==> config.mk <==
export PLATFORM = ihp-sg13g2
export DESIGN_NAME = wb_ibus_dbus_arbiter
export DESIGN_NICKNAME = d
export VERILOG_FILES = /design/src/rtl/wb_ibus_dbus_arbiter.sv
export SDC_FILE = /design/constraint.sdc
export NUM_CORES = 1
export LEC_CHECK = 0
export ABC_AREA = 1
export BUFFER_PORTS_ARGS = -buffer_cell sg13g2_buf_2
export CORE_MARGIN = 20
export CORE_UTILIZATION = 32
export DETAILED_ROUTE_END_ITERATION = 10
export GPL_ROUTABILITY_DRIVEN = 0
export PLACE_DENSITY = 0.95
export SYNTH_ARGS = -nofsm -noshare
export SYNTH_HDL_FRONTEND = slang
export SYNTH_SLANG_ARGS = --single-unit
==> constraint.sdc <==
create_clock -name clk -period 2.2 [get_ports clk]
set_input_delay 0.44 -clock clk [delete_from_list [all_inputs] [get_ports clk]]
set_output_delay 0.44 -clock clk [all_outputs]
set_load 0.05 [all_outputs]
==> src/rtl/wb_ibus_dbus_arbiter.sv <==
// Round-robin arbiter sharing one Wishbone classic master port between iBus and dBus.
// One transfer per grant, one idle cycle between grants; optional grant timeout via WB_ARB_TIMEOUT_EN.
module wb_ibus_dbus_arbiter #(
    parameter int unsigned TIMEOUT_CYCLES = 255
) (
    input  logic        clk,
    input  logic        reset,
    input  logic [29:0] iBusWishbone_ADR,
    input  logic [3:0]  iBusWishbone_SEL,
    input  logic        iBusWishbone_CYC,
    input  logic        iBusWishbone_STB,
    output logic [31:0] iBusWishbone_DAT_MISO,
    output logic        iBusWishbone_ACK,
    output logic        iBusWishbone_ERR,
    input  logic [29:0] dBusWishbone_ADR,
    input  logic [31:0] dBusWishbone_DAT_MOSI,
    input  logic [3:0]  dBusWishbone_SEL,
    input  logic        dBusWishbone_CYC,
    input  logic        dBusWishbone_STB,
    input  logic        dBusWishbone_WE,
    output logic [31:0] dBusWishbone_DAT_MISO,
    output logic        dBusWishbone_ACK,
    output logic        dBusWishbone_ERR,
    output logic [29:0] busWishbone_ADR,
    output logic [31:0] busWishbone_DAT_MOSI,
    output logic [3:0]  busWishbone_SEL,
    output logic        busWishbone_CYC,
    output logic        busWishbone_STB,
    output logic        busWishbone_WE,
    input  logic [31:0] busWishbone_DAT_MISO,
    input  logic        busWishbone_ACK,
    input  logic        busWishbone_ERR
);

    typedef enum logic [1:0] {
        IDLE  = 2'd0,
        GNT_I = 2'd1,
        GNT_D = 2'd2
    } state_t;

    generate
        if (TIMEOUT_CYCLES < 2 || TIMEOUT_CYCLES > 65535) begin : g_bad_timeout
            $error("TIMEOUT_CYCLES must be within 2..65535");
        end
    endgenerate

    state_t state_q, state_d;
    logic   last_d_q, last_d_d;
    logic   req_i, req_d, resp, timeout;

    assign req_i = iBusWishbone_CYC & iBusWishbone_STB;
    assign req_d = dBusWishbone_CYC & dBusWishbone_STB;
    assign resp  = busWishbone_ACK | busWishbone_ERR;

`ifdef WB_ARB_TIMEOUT_EN
    localparam logic [15:0] TIMEOUT_LAST = 16'(TIMEOUT_CYCLES - 1);

    logic [15:0] cnt_q, cnt_d;

    // Counter sits at zero while idle, so every grant starts counting from zero.
    always_comb begin
        cnt_d = cnt_q;
        if (state_q == IDLE) begin
            cnt_d = '0;
        end else if (!resp) begin
            cnt_d = cnt_q + 16'd1;
        end
    end

    always_ff @(posedge clk) begin
        if (!reset) begin
            cnt_q <= '0;
        end else begin
            cnt_q <= cnt_d;
        end
    end

    assign timeout = (state_q != IDLE) && !resp && (cnt_q == TIMEOUT_LAST);
`else
    assign timeout = 1'b0;
`endif

    always_ff @(posedge clk) begin
        if (!reset) begin
            state_q  <= IDLE;
            last_d_q <= 1'b0;
        end else begin
            state_q  <= state_d;
            last_d_q <= last_d_d;
        end
    end

    // On contention the master that was not served last wins.
    always_comb begin
        state_d  = state_q;
        last_d_d = last_d_q;
        case (state_q)
            IDLE: begin
                if (req_d && (!req_i || !last_d_q)) begin
                    state_d  = GNT_D;
                    last_d_d = 1'b1;
                end else if (req_i) begin
                    state_d  = GNT_I;
                    last_d_d = 1'b0;
                end
            end
            GNT_I: if (resp || !req_i || timeout) state_d = IDLE;
            GNT_D: if (resp || !req_d || timeout) state_d = IDLE;
            default: state_d = IDLE;
        endcase
    end

    assign iBusWishbone_DAT_MISO = busWishbone_DAT_MISO;
    assign dBusWishbone_DAT_MISO = busWishbone_DAT_MISO;

    // Everything except read data is masked while reset is held low.
    always_comb begin
        busWishbone_ADR      = '0;
        busWishbone_DAT_MOSI = '0;
        busWishbone_SEL      = '0;
        busWishbone_CYC      = 1'b0;
        busWishbone_STB      = 1'b0;
        busWishbone_WE       = 1'b0;
        iBusWishbone_ACK     = 1'b0;
        iBusWishbone_ERR     = 1'b0;
        dBusWishbone_ACK     = 1'b0;
        dBusWishbone_ERR     = 1'b0;
        if (reset) begin
            case (state_q)
                GNT_I: begin
                    busWishbone_ADR  = iBusWishbone_ADR;
                    busWishbone_SEL  = iBusWishbone_SEL;
                    busWishbone_CYC  = iBusWishbone_CYC & ~timeout;
                    busWishbone_STB  = iBusWishbone_STB & ~timeout;
                    iBusWishbone_ACK = busWishbone_ACK;
                    iBusWishbone_ERR = busWishbone_ERR | timeout;
                end
                GNT_D: begin
                    busWishbone_ADR      = dBusWishbone_ADR;
                    busWishbone_DAT_MOSI = dBusWishbone_DAT_MOSI;
                    busWishbone_SEL      = dBusWishbone_SEL;
                    busWishbone_CYC      = dBusWishbone_CYC & ~timeout;
                    busWishbone_STB      = dBusWishbone_STB & ~timeout;
                    busWishbone_WE       = dBusWishbone_WE;
                    dBusWishbone_ACK     = busWishbone_ACK;
                    dBusWishbone_ERR     = busWishbone_ERR | timeout;
                end
                default: ;
            endcase
        end
    end

endmodule

======== After elaboration in Yosys (flattened, before gate mapping) ========
Index checks and enable logic that the tools add are counted.
operators by class
  multiply operators ...................... 0
  add/sub/neg operators ................... 0
  shift operators ......................... 0
  equal/unequal tests ..................... 5
  reduce and logical (&&, ||, !) cells .... 11
  div/mod/pow operators ................... 0
  order comparisons ....................... 0
  bitwise logic cells ..................... 3
  multiplexer cells ....................... 27
operator list
  kind                                                                    count
  32-bit 2-to-1 mux                                                       2
  30-bit case mux with 2 select lines                                     1
  30-bit 2-to-1 mux                                                       1
  1-bit 2-to-1 mux                                                        14
  2-bit 2-to-1 mux                                                        4
  4-bit case mux with 2 select lines                                      1
  2-bit case mux with 3 select lines                                      1
  4-bit 2-to-1 mux                                                        1
  2-bit != test (second input constant)                                   2
  1-bit case mux with 2 select lines                                      2
  1-bit logical NOT                                                       3
  1-bit logical OR                                                        3
  3-bit != test (second input constant)                                   1
  3-bit AND reduction                                                     1
  1-bit bitwise AND                                                       2
  2-bit by 1-bit equality test with 1-bit output (second input constant)  1
  2-bit equality test (second input constant)                             1
  2-bit logical NOT                                                       1
  2-bit AND reduction                                                     1
  2-bit nonzero test                                                      1
  1-bit logical AND                                                       1
  1-bit OR                                                                1
storage, ports and cells
  RAM bits ................................ 0
  latch bits .............................. 0
  register bits ........................... 3
  word-level logic and storage cells ...... 48
  output and inout port bits .............. 137
  input bits .............................. 141
  memory bits (read-only) ................. 0
  memories kept ........................... 0

======== Logic depth before layout (Yosys ltp) ========
Gate-level depths: netlist of the first run.
  depth after elaboration ................. 6
  depth in mapped cells ................... 8
  mapped depth without buffers ............ 7

======== Least setup slack after synthesis of the first run ========
OpenSTA, ideal clock, no wires.
  kind .................................... input-to-output
  from .................................... in reset
  to ...................................... out busWishbone_ADR[10]
  data arrival time ....................... 1.074 ns
  slack ................................... 0.686 ns
  data required time ...................... 1.760 ns
  buffers on the path ..................... 2
  stages on the path ...................... 4
  cell sequence ........................... nand2_2 -> buf_4 -> buf_4 -> o21ai_1
on the way
  cells in the longest elaborated chain, start to end .. 1
RTL lines
  item               line  source
  from (decl)        7     input logic reset,
  30-bit 2-to-1 mux  128   if (reset) begin
  to (decl)          24    output logic [29:0] busWishbone_ADR,
No other way between the ends.

======== Worst setup path after layout of the first run ========
  from .................................... in reset
  to ...................................... out busWishbone_DAT_MOSI[11]
on the way
  cells in the longest elaborated chain, start to end .. 1
RTL lines
  item               line  source
  32-bit 2-to-1 mux  128
  to (decl)          25    output logic [31:0] busWishbone_DAT_MOSI,
No other way between the ends.

==> summary.txt, run 1 <==
Critical path
  • Worst-path fanout max: 8
  • CP bufs+invs: 4
  • CP Launch Type: primary input
  • CP max stage cell: nand2_2
  • Critical Path AT: 1.32 ns
  • Req. time, crit path: between 1.5 and 2 ns
  • WS Path Type: primary input to output pin
  • Crit-path max cell delay: 0.18 ns
  • Critical path's top delay family: buffers and inverters
  • Crit path capture type: output pin
  • Worst path cell trace: buf_2 > nand2_2 > buf_1 > buf_1 > nor2b_1 > buf_2

Global route
  • Number of global-route vias before repair: 1697
  • Total GRT Usage: 0.0755
  • Metal2 usage: 0.167
  • First-pass GRT wire length: 13100 um
  • Largest net degree at the start of global routing: 9
  • Overflow after GRT: 0
  • GRT busiest layer: Metal2
  • Antenna violations before repair: 0
  • Metal4 Resource Use GR: 0.00149
  • Global Route Metal3 Usage: 0.137

Clocking
  • CTS sink cnt: 3
  • Clk buf depth: 2
  • Total CTS buffers: 3
  • CTS tree: done
  • Clock Root Buffer: buf_4
  • # hold bufs at CTS: 0
  • Setup Buffers After CTS: 0
  • Cts repair resizes: 0
  • Worst-path clk slew: around 0.030 ns
  • Clock Latency Late Sink: ~0.15 ns
  • CTS H-tree depth: 1

Logic synthesis
  • Sequential element share of the synthesized area: 0.0612
  • Cell variety after synth: 19
  • Syn. warnings: 1
  • Synth Area per Inst: 9.35 um2
  • Yosys reg bits: 3
  • Synthesized instance count: roughly 260
  • Mapped cell area: 2400 um2

STA
  • Tcrit/Tclk final: 0.801
  • Final hold violation count: 0
  • Max-fanout violation count: 0
  • Max Fclk: between 500 and 600 MHz
  • Fin Setup TNS: 0 ns
  • Pin slew with the least headroom to its limit: ~0.22 ns
  • Min cycle time layout: 1.76 ns
  • Slew Limit Fails: 0
  • RSZ-0062 raised after global routing: false
  • Final setup fails: 0
  • Slew margin rel.: 0.912
  • Setup Skew: 0.000326 ns

Routing
  • Residual DRC: 0
  • Vias: 1746
  • Drt via density: 4.54
  • Drt first pass iters: 4
  • Initial DRC Count: 76
  • Routed Antenna Nets: 0
  • DR WL/cell: between 20 and 30 um
  • WL final: 9630 um

Floorplan
  • DIE AREA: 16000 um2
  • Tap cells: 0
  • Chip Height: 127 um
  • Die width: 127 um
  • IO Pins: 278
  • Core ar.: 7190 um2
  • Initial core utilization: 0.334
  • Rows: 22

Finish
  • Share of layout cells above drive strength 1: 0.582
  • Non-filler instance count after layout: 385
  • Synth-to-layout area growth: 46.0%
  • NumNets Final: 527
  • Leading cell type in the layout, fill and taps excluded: buf_2
  • Most frequent cells in the layout: buf_2 (182), inv_1 (40), o21ai_1 (37)
  • Antenna fix cells: 0

Pwr
  • Power Density: about 97 nW/um2
  • VDD IR max: 0.694 mV
  • Final Power: 0.342 mW
  • P_leak: 253 nW

Min path
  • Class of the worst hold path: register to register

Outcome
  • Run status: finished, final reports clean

Placement
  • DPL Wire Length: 8890 um
  • PortBufs: 181
  • Cell count after placement: 381

Run
  • Total of max-cap violations: 0
area by class of cell:
type / instances / area [um2]
sequential: 3 / 147
clock buffer: 3 / 43.5
tie: 3 / 21.8
fill: 475 / 3680
timing repair buffer: 197 / 1760
inverter: 42 / 265
multi-input combinational: 136 / 1260
clock inverter: 1 / 5.44
kinds of logic (layout without fill, tap and decap cells):
group           Yosys count  in the layout  share of synthesized area
buf+inv                 117            243                      0.409
flops                     3              3                     0.0612
simple gates             97             97                      0.379
compound gates           39             39                      0.147
other cells               1              3                    0.00302
cells in the mapped netlist:
cell type	instances	area [um2]
inv_1	39	212
nor2_1	6	43.5
nand2b_1	2	18.1
buf_4	6	87.1
buf_8	1	23.6
tiehi	1	7.26
nand2_1	13	94.3
a21oi_1	2	18.1
nor2b_1	36	327
o21ai_1	37	336
inv_4	1	10.9
inv_2	1	7.26
inv_16	1	34.5
buf_1	65	472
nor2_2	2	21.8
dfrbpq_1	3	147
nand3_1	4	36.3
buf_16	3	136
nand2_2	34	370
routing by layer:
layer,routed length (um),vias up
Metal3,5180,26
Metal2,4360,764
Metal5,0,-
Metal1,-,956
Metal4,86,0
power by group:
group / total [mW] / internal [mW] / switching [mW]
sequential: 0.0786 / 0.0771 / 0.00143
combinational: 0.193 / 0.0898 / 0.104
clock: 0.0696 / 0.0508 / 0.0186
worst register-to-register path, stage delays in order (launching register included):
cell and delay (ns):
dfrbpq_1 0.23, inv_4 0.05, nor2_2 0.08, nand3_1 0.10
nand2_2 0.06, nand2_1 0.06, nand2_1 0.04, nor2b_1 0.09
sequential cells by signal, indices dropped and copies added, names as in the netlist:
| signal | cells |
|---|---|
| state_q | 2 |
| last_d_q | 1 |
final timing paths:
path	from	end	slack [ns]	cells past startpoint
min	last_d_q$_SDFFE_PN0P_	last_d_q$_SDFFE_PN0P_	0.29	2
max	reset	busWishbone_DAT_MOSI[11]	0.44	6
max reg2reg	state_q[1]$_SDFFE_PN0P_	state_q[1]$_SDFFE_PN0P_	1.37	7
min reg2reg	last_d_q$_SDFFE_PN0P_	last_d_q$_SDFFE_PN0P_	0.29	2
through the flow:
step	utilization	hold WS (ns)	area (um2)	setup slack, ns
3_3_place_gp	0.481	0.286	3460	0.484
2_1_floorplan	-	0.271	2420	0.686
3_5_place_dp	0.481	0.292	3460	0.437
6_report	0.488	0.294	3510	0.439
4_1_cts	0.488	0.300	3510	0.434
5_1_grt	0.488	0.331	3510	0.354
(Power assumes the default switching activity.)
==> run 2: changes to the inputs <==
--- a/config.mk
+++ b/config.mk
@@ -8,10 +8,10 @@
 export ABC_AREA = 1
 export BUFFER_PORTS_ARGS = -buffer_cell sg13g2_buf_2
 export CORE_MARGIN = 20
-export CORE_UTILIZATION = 32
+export CORE_UTILIZATION = 30
 export DETAILED_ROUTE_END_ITERATION = 10
 export GPL_ROUTABILITY_DRIVEN = 0
-export PLACE_DENSITY = 0.95
+export PLACE_DENSITY = 0.91
 export SYNTH_ARGS = -nofsm -noshare
 export SYNTH_HDL_FRONTEND = slang
 export SYNTH_SLANG_ARGS = --single-unit
==> constraint.sdc (replaced) <==
create_clock -name clk -period 1.68 [get_ports clk]
set_input_delay 0.336 -clock clk [delete_from_list [all_inputs] [get_ports clk]]
set_output_delay 0.336 -clock clk [all_outputs]
set_load 0.05 [all_outputs]
==> summary.txt, run 2 (synthesized netlist as in run 1, its figures left out) <==
STA
  • Slew Limit Fails: 0 (unchanged)
  • Tcrit/Tclk final: 0.932
  • Setup Skew: 0.00394 ns (+0.00361 ns)
  • Slew margin rel.: 0.914 (+0.00253)
  • Fin Setup TNS: 0 ns (unchanged)
  • Final hold violation count: 0 (unchanged)
  • Hold_ws: 0.303 ns (+0.00901 ns)
  • Final setup fails: 0 (unchanged)
  • Max Fclk: 639 MHz
  • RSZ-0062 raised after global routing: false
  • Pin slew with the least headroom to its limit: 0.214 ns (-0.00635 ns)
  • Max-fanout violation count: 0 (unchanged)
  • Min cycle time layout: 1.57 ns

Finish
  • Utilization after layout: 0.480 (-0.00817)
  • Final instance area: 3560 um2 (+1.6%)
  • Max reg flops: 2 (unchanged)
  • Leading cell type in the layout, fill and taps excluded: buf_2
  • Biggest register: state_q
  • NumNets Final: 529 (+0.38%)
  • Largest regs: state_q (2), last_d_q (1)
  • Most frequent cells in the layout: buf_2 (183), inv_1 (40), o21ai_1 (37)
  • Share of layout cells above drive strength 1: 0.589 (+0.00733)
  • Synth-to-layout area growth: 48.3%
  • Antenna fix cells: 0 (unchanged)

Routing
  • WL final: 9710 um (+0.85%)
  • Drt first pass iters: 4 (unchanged)
  • Drt via density: 4.39 (-3.3%)
  • DR WL/cell: 25.1 um (+0.33%)
  • Metal3 Wirelength: 5230 um (+0.85%)
  • Vias: 1698 (-2.7%)
  • Routed Antenna Nets: 0 (unchanged)
  • Initial DRC Count: 54 (-29%)
  • WL Metal2: 4330 um (-0.62%)
  • Residual DRC: 0 (unchanged)
  • WL Metal4: 150 um (+74%)

Critical path
  • Crit-path max cell delay: 0.22 ns (+0.04 ns)
  • Critical path's top delay family: buffers and inverters
  • Req. time, crit path: 1.34 ns (-0.42 ns)
  • CP Launch Type: register
  • Crit path capture type: output pin
  • Cell count along the critical path: 9 (+3)
  • Worst-path fanout max: 8 (unchanged)
  • Worst path cell trace: inv_4 > nor2_2 > nand2_2 > buf_8 > inv_16 > buf_1 > nand2_1 > o21ai_1 > buf_2
  • WS Path Type: register to output pin
  • CP bufs+invs: 5 (+1)
  • R2R depth: 7 (unchanged)
  • Critical Path AT: 1.23 ns (-0.09 ns)
  • CP max stage cell: dfrbpq_1

Clocking
  • Clock Latency Late Sink: 0.15 ns (about the same)
  • Clk buf depth: 2 (unchanged)
  • Total CTS buffers: 3 (unchanged)
  • # hold bufs at CTS: 0 (unchanged)
  • Worst-path clk slew: 0.03 ns (about the same)
  • Clock Root Buffer: buf_4
  • CTS sink cnt: 3 (unchanged)
  • CTS H-tree depth: 1 (unchanged)
  • CTS tree: done

Min path
  • Class of the worst hold path: register to register
  • Worst Hold Depth: 2 (unchanged)

Pwr
  • Share of power burned in registers: 0.228 (-0.002)
  • Logic pwr share: 0.566 (about the same)
  • Net Sw Frac: 0.362 (about the same)
  • Clock power share: 0.206 (+0.002)
  • Int Pwr: 0.287 mW (+32%)
  • Final Power: 0.450 mW (+32%)
  • VDD IR max: 0.675 mV (-2.7%)
  • Psw: 0.163 mW (+32%)
  • P_leak: 268 nW (+6.0%)
  • Power Density: 126 nW/um2 (+30%)

Global route
  • Total GRT Usage: 0.0729 (-0.00263)
  • First-pass GRT wire length: 13100 um (-0.33%)
  • Overflow after GRT: 0 (unchanged)
  • Largest net degree at the start of global routing: 9 (unchanged)
  • Antenna violations before repair: 0 (unchanged)
  • Number of global-route vias before repair: 1771 (+4.4%)

Placement
  • PortBufs: 181 (unchanged)
  • DPL Wire Length: 8930 um (+0.42%)
  • Placed inst area: 3480 um2 (+0.73%)

Floorplan
  • Chip Height: 129 um (+2.2%)
  • Die width: 129 um (+2.2%)
  • Initial core utilization: 0.324 (-0.0108)
  • Rows: 22 (unchanged)
  • IO Pins: 278 (unchanged)
  • Core ar.: 7420 um2 (+3.3%)
  • DIE AREA: 16800 um2 (+4.5%)
  • Tap cells: 0 (unchanged)

Outcome
  • Run status: finished, final reports clean

Run
  • Total of max-cap violations: 0 (unchanged)
[run 2: cell count changes in the layout (fill, tap and decap cells not counted)]
cell | previous run | this run
buf_1 | 15 | 13
buf_4 | 3 | 4
buf_2 | 182 | 183
buf_8 | 0 | 2
[run 2: per-stage QoR]
stage	cells	setup slack [ns]
detailed placement	381	0.143
floorplan	259	0.374
global route	387	0.0331
global placement	381	0.180
CTS	385	0.0771
finish	387	0.114
[run 2: layer usage]
layer   up-vias  part of all wire  global-route usage
Metal5        -                 0                   0
Metal4        0             0.015             0.00202
Metal3       36              0.54               0.133
Metal2      705              0.45               0.160
Metal1      957                 -                   -
[run 2: final cells by class]
type | instances | area, um2
Clock buffer | 3 | 43.5
Clock inverter | 1 | 5.44
Fill cell | 475 | 3860
Inverter | 42 | 265
Multi-Input combinational cell | 136 | 1260
Sequential cell | 3 | 147
Tie cell | 3 | 21.8
Timing Repair Buffer | 199 | 1820
[run 2: power by group through the flow]
stage	registers, mW	logic [mW]	clock network (mW)
floorplan	0.103	0.294	0
global placement	0.103	0.249	0
detailed placement	0.103	0.254	0
CTS	0.103	0.255	0.0937
global route	0.103	0.272	0.101
finish	0.103	0.255	0.0928
[run 2: worst reg2reg max path: cells and delay by family (launching register included)]
family                 cells  stage delay, ns
buffers and inverters      1            0.04
and+or+nand+nor            6            0.46
DFF                        1            0.22
[run 2: path summary, 6_finish.rpt]
path                                         startpoint                 endpoint  slack [ns]
worst min register to register    last_d_q$_SDFFE_PN0P_    last_d_q$_SDFFE_PN0P_        0.30
worst max-delay path            state_q[1]$_SDFFE_PN0P_       busWishbone_SEL[3]        0.11
worst max register to register  state_q[1]$_SDFFE_PN0P_  state_q[1]$_SDFFE_PN0P_        0.83
worst min-delay path              last_d_q$_SDFFE_PN0P_    last_d_q$_SDFFE_PN0P_        0.30
[run 2: timing repair]
action,in CTS,in global routing
gates resized for setup,0,0
setup endpoints to repair,0,6
endpoints found under the hold margin,0,0
setup buffers,0,2
==> run 3: changes to the inputs <==
--- a/config.mk
+++ b/config.mk
@@ -5,13 +5,13 @@
 export SDC_FILE = /design/constraint.sdc
 export NUM_CORES = 1
 export LEC_CHECK = 0
-export ABC_AREA = 1
+export ABC_AREA = 0
 export BUFFER_PORTS_ARGS = -buffer_cell sg13g2_buf_2
 export CORE_MARGIN = 20
 export CORE_UTILIZATION = 30
 export DETAILED_ROUTE_END_ITERATION = 10
 export GPL_ROUTABILITY_DRIVEN = 0
-export PLACE_DENSITY = 0.91
+export PLACE_DENSITY = 0.95
 export SYNTH_ARGS = -nofsm -noshare
 export SYNTH_HDL_FRONTEND = slang
 export SYNTH_SLANG_ARGS = --single-unit
==> constraint.sdc (replaced) <==
create_clock -name clk -period 1.9 [get_ports clk]
set_input_delay 0.38 -clock clk [delete_from_list [all_inputs] [get_ports clk]]
set_output_delay 0.38 -clock clk [all_outputs]
set_load 0.05 [all_outputs]
==> summary.txt, run 3 <==
Finish
  • Share of layout cells above drive strength 1: 0.503 (-0.0865)
  • Synth-to-layout area growth: 60.4%
  • Max reg flops: 2 (unchanged)
  • Antenna fix cells: 0 (unchanged)
  • Leading cell type in the layout, fill and taps excluded: buf_2
  • Biggest register: state_q
  • NumNets Final: 518 (-2.1%)
  • Largest regs: state_q (2), last_d_q (1)
  • Most frequent cells in the layout: buf_2 (182), inv_1 (40), nor2_1 (40)

Logic synthesis
  • Top cells by area, synth: buf_1 (22%), a21o_1 (21%), and2_1 (15%), nor2_1 (13%), inv_1 (9.8%)
  • Syn. warnings: 1 (unchanged)
  • Cell variety after synth: 19 (unchanged)
  • Synthesized instance count: 245 (-4.7%)
  • Mapped cell area: 2160 um2 (-9.9%)
  • Yosys reg bits: 3 (unchanged)
  • Primary FF master, synth: dfrbpq_1
  • Count leader, synth: buf_1
  • Sequential element share of the synthesized area: 0.0679 (+0.00672)
  • Synth Area per Inst: 8.84 um2 (-5.5%)
  • Largest area contributor in the netlist: buf_1
  • Post-synth top area share: 0.218 (+0.0216)
  • Top cells by count, synth: buf_1 (65), nor2_1 (40), inv_1 (39)

Critical path
  • CP max stage cell: buf_1
  • Setup slack, reg-to-reg: 1.15 ns (+0.32 ns)
  • Worst path cell trace: buf_2 > inv_1 > nor3_2 > buf_8 > buf_8 > buf_1 > a21o_1 > buf_2
  • Req. time, crit path: 1.52 ns (+0.18 ns)
  • Critical Path AT: 1.26 ns (+0.03 ns)
  • Crit-path max cell delay: 0.15 ns (-0.07 ns)
  • CP Launch Type: primary input
  • Crit path capture type: output pin
  • WS Path Type: primary input to output pin
  • Worst-path fanout max: 8 (unchanged)

STA
  • Setup Skew: 0.00111 ns (-0.00282 ns)
  • Max-fanout violation count: 0 (unchanged)
  • Min cycle time layout: around 1.6 ns
  • Slew margin rel.: 0.921 (+0.00676)
  • Tcrit/Tclk final: 0.862
  • Slew Limit Fails: 0 (unchanged)
  • Max Fclk: 610 MHz
  • RSZ-0062 raised after global routing: false
  • Final hold violation count: 0 (unchanged)
  • Pin slew with the least headroom to its limit: 0.198 ns (-0.0169 ns)
  • Final setup fails: 0 (unchanged)
  • Fin Setup TNS: 0 ns (unchanged)

Global route
  • Largest net degree at the start of global routing: 9 (unchanged)
  • First-pass GRT wire length: 13200 um (+0.98%)
  • Total GRT Usage: 0.0773 (+0.00446)
  • Overflow after GRT: 0 (unchanged)
  • Number of global-route vias before repair: 1715 (-3.2%)
  • Antenna violations before repair: 0 (unchanged)

Routing
  • Drt first pass iters: 4 (unchanged)
  • WL final: 9370 um (-3.5%)
  • DR WL/cell: 24.9 um (-0.65%)
  • Residual DRC: 0 (unchanged)
  • Vias: 1706 (+0.47%)
  • Drt via density: 4.54 (+3.4%)
  • Routed Antenna Nets: 0 (unchanged)
  • Initial DRC Count: 65 (+20%)

Floorplan
  • Die width: 125 um (-3.5%)
  • Core ar.: 6710 um2 (-9.7%)
  • Initial core utilization: 0.323 (-0.000777)
  • DIE AREA: 15600 um2 (-6.9%)
  • Tap cells: 0 (unchanged)
  • Chip Height: 125 um (-3.5%)
  • IO Pins: 278 (unchanged)
  • Rows: 21 (-4.5%)

Clocking
  • CTS tree: done
  • Cts repair resizes: 0 (unchanged)
  • Worst-path clk slew: 0.03 ns (about the same)
  • Total CTS buffers: 3 (unchanged)
  • CTS sink cnt: 3 (unchanged)
  • CTS H-tree depth: 1 (unchanged)
  • Clock Root Buffer: buf_4
  • Setup Buffers After CTS: 0 (unchanged)
  • Clk buf depth: 2 (unchanged)
  • # hold bufs at CTS: 0 (unchanged)
  • Clock Latency Late Sink: 0.15 ns (about the same)

Placement
  • PortBufs: 181 (unchanged)
  • DPL Wire Length: 8640 um (-3.3%)

Pwr
  • VDD IR max: 1.24 mV (+83%)
  • Final Power: 0.379 mW (-16%)
  • P_leak: 231 nW (-14%)
  • Power Density: 109 nW/um2 (-14%)

Run
  • Total of max-cap violations: 0 (unchanged)

Outcome
  • Run status: finished, final reports clean

Min path
  • Class of the worst hold path: register to register
## run 3: critical path: cells and delay by family
kind / cells / cell delay [ns]
AO/OA/AOI/OAI: 1 / 0.14
AND/OR/NAND/NOR: 1 / 0.12
buffers and inverters: 6 / 0.62
## run 3: layer usage
metal / GRT usage / wire (um) / up-vias
Metal1: - / - / 935
Metal2: 0.209 / 5570 / 741
Metal3: 0.112 / 3670 / 30
Metal4: 0.00120 / 136 / 0
Metal5: 0 / 0 / -
## run 3: area by class of cell
cell class              instances  area (um2)
multi-input cells             125        1210
repair buffers                201        1820
clock buffers                   3        43.5
tie cells                       3        21.8
clock inverters                 1        5.44
fillers                       402        3230
inverters                      40         220
flip-flops and latches          3         147
## run 3: per-stage QoR
| step | util | cells | hold WS (ns) | area, um2 | worst slack, ns |
|---|---|---|---|---|---|
| after CTS | 0.518 | 376 | 0.349 | 3470 | 0.267 |
| after global routing | 0.518 | 376 | 0.363 | 3470 | 0.187 |
| after floorplan | - | 247 | 0.290 | 2180 | 0.501 |
| after global placement | 0.511 | 372 | 0.324 | 3420 | 0.300 |
| after detailed placement | 0.511 | 372 | 0.338 | 3420 | 0.273 |
| final | 0.518 | 376 | 0.340 | 3470 | 0.262 |
## run 3: power breakdown
| group | total (mW) | internal, mW | switching (mW) |
|---|---|---|---|
| clock network | 0.0806 | 0.0588 | 0.0216 |
| logic | 0.206 | 0.0962 | 0.110 |
| registers | 0.0924 | 0.0897 | 0.00262 |
## run 3: kinds of logic (layout without fill, tap and decap cells)
kind of cell | count (synthesis) | after routing | share of synthesized area
and+or+nand+nor | 85 | 85 | 0.333
other | 1 | 3 | 0.00335
buffers and inverters | 116 | 245 | 0.368
DFF | 3 | 3 | 0.0679
AOI/OAI and AO/OA | 40 | 40 | 0.228
## run 3: path summary, 6_finish.rpt
path | startpoint | to | depth (start not counted)
setup / recovery | reset | busWishbone_ADR[2] | 8
setup reg to reg | state_q[0]$_SDFFE_PN0P_ | last_d_q$_SDFFE_PN0P_ | 3
hold / removal | last_d_q$_SDFFE_PN0P_ | last_d_q$_SDFFE_PN0P_ | 2
hold reg to reg | last_d_q$_SDFFE_PN0P_ | last_d_q$_SDFFE_PN0P_ | 2
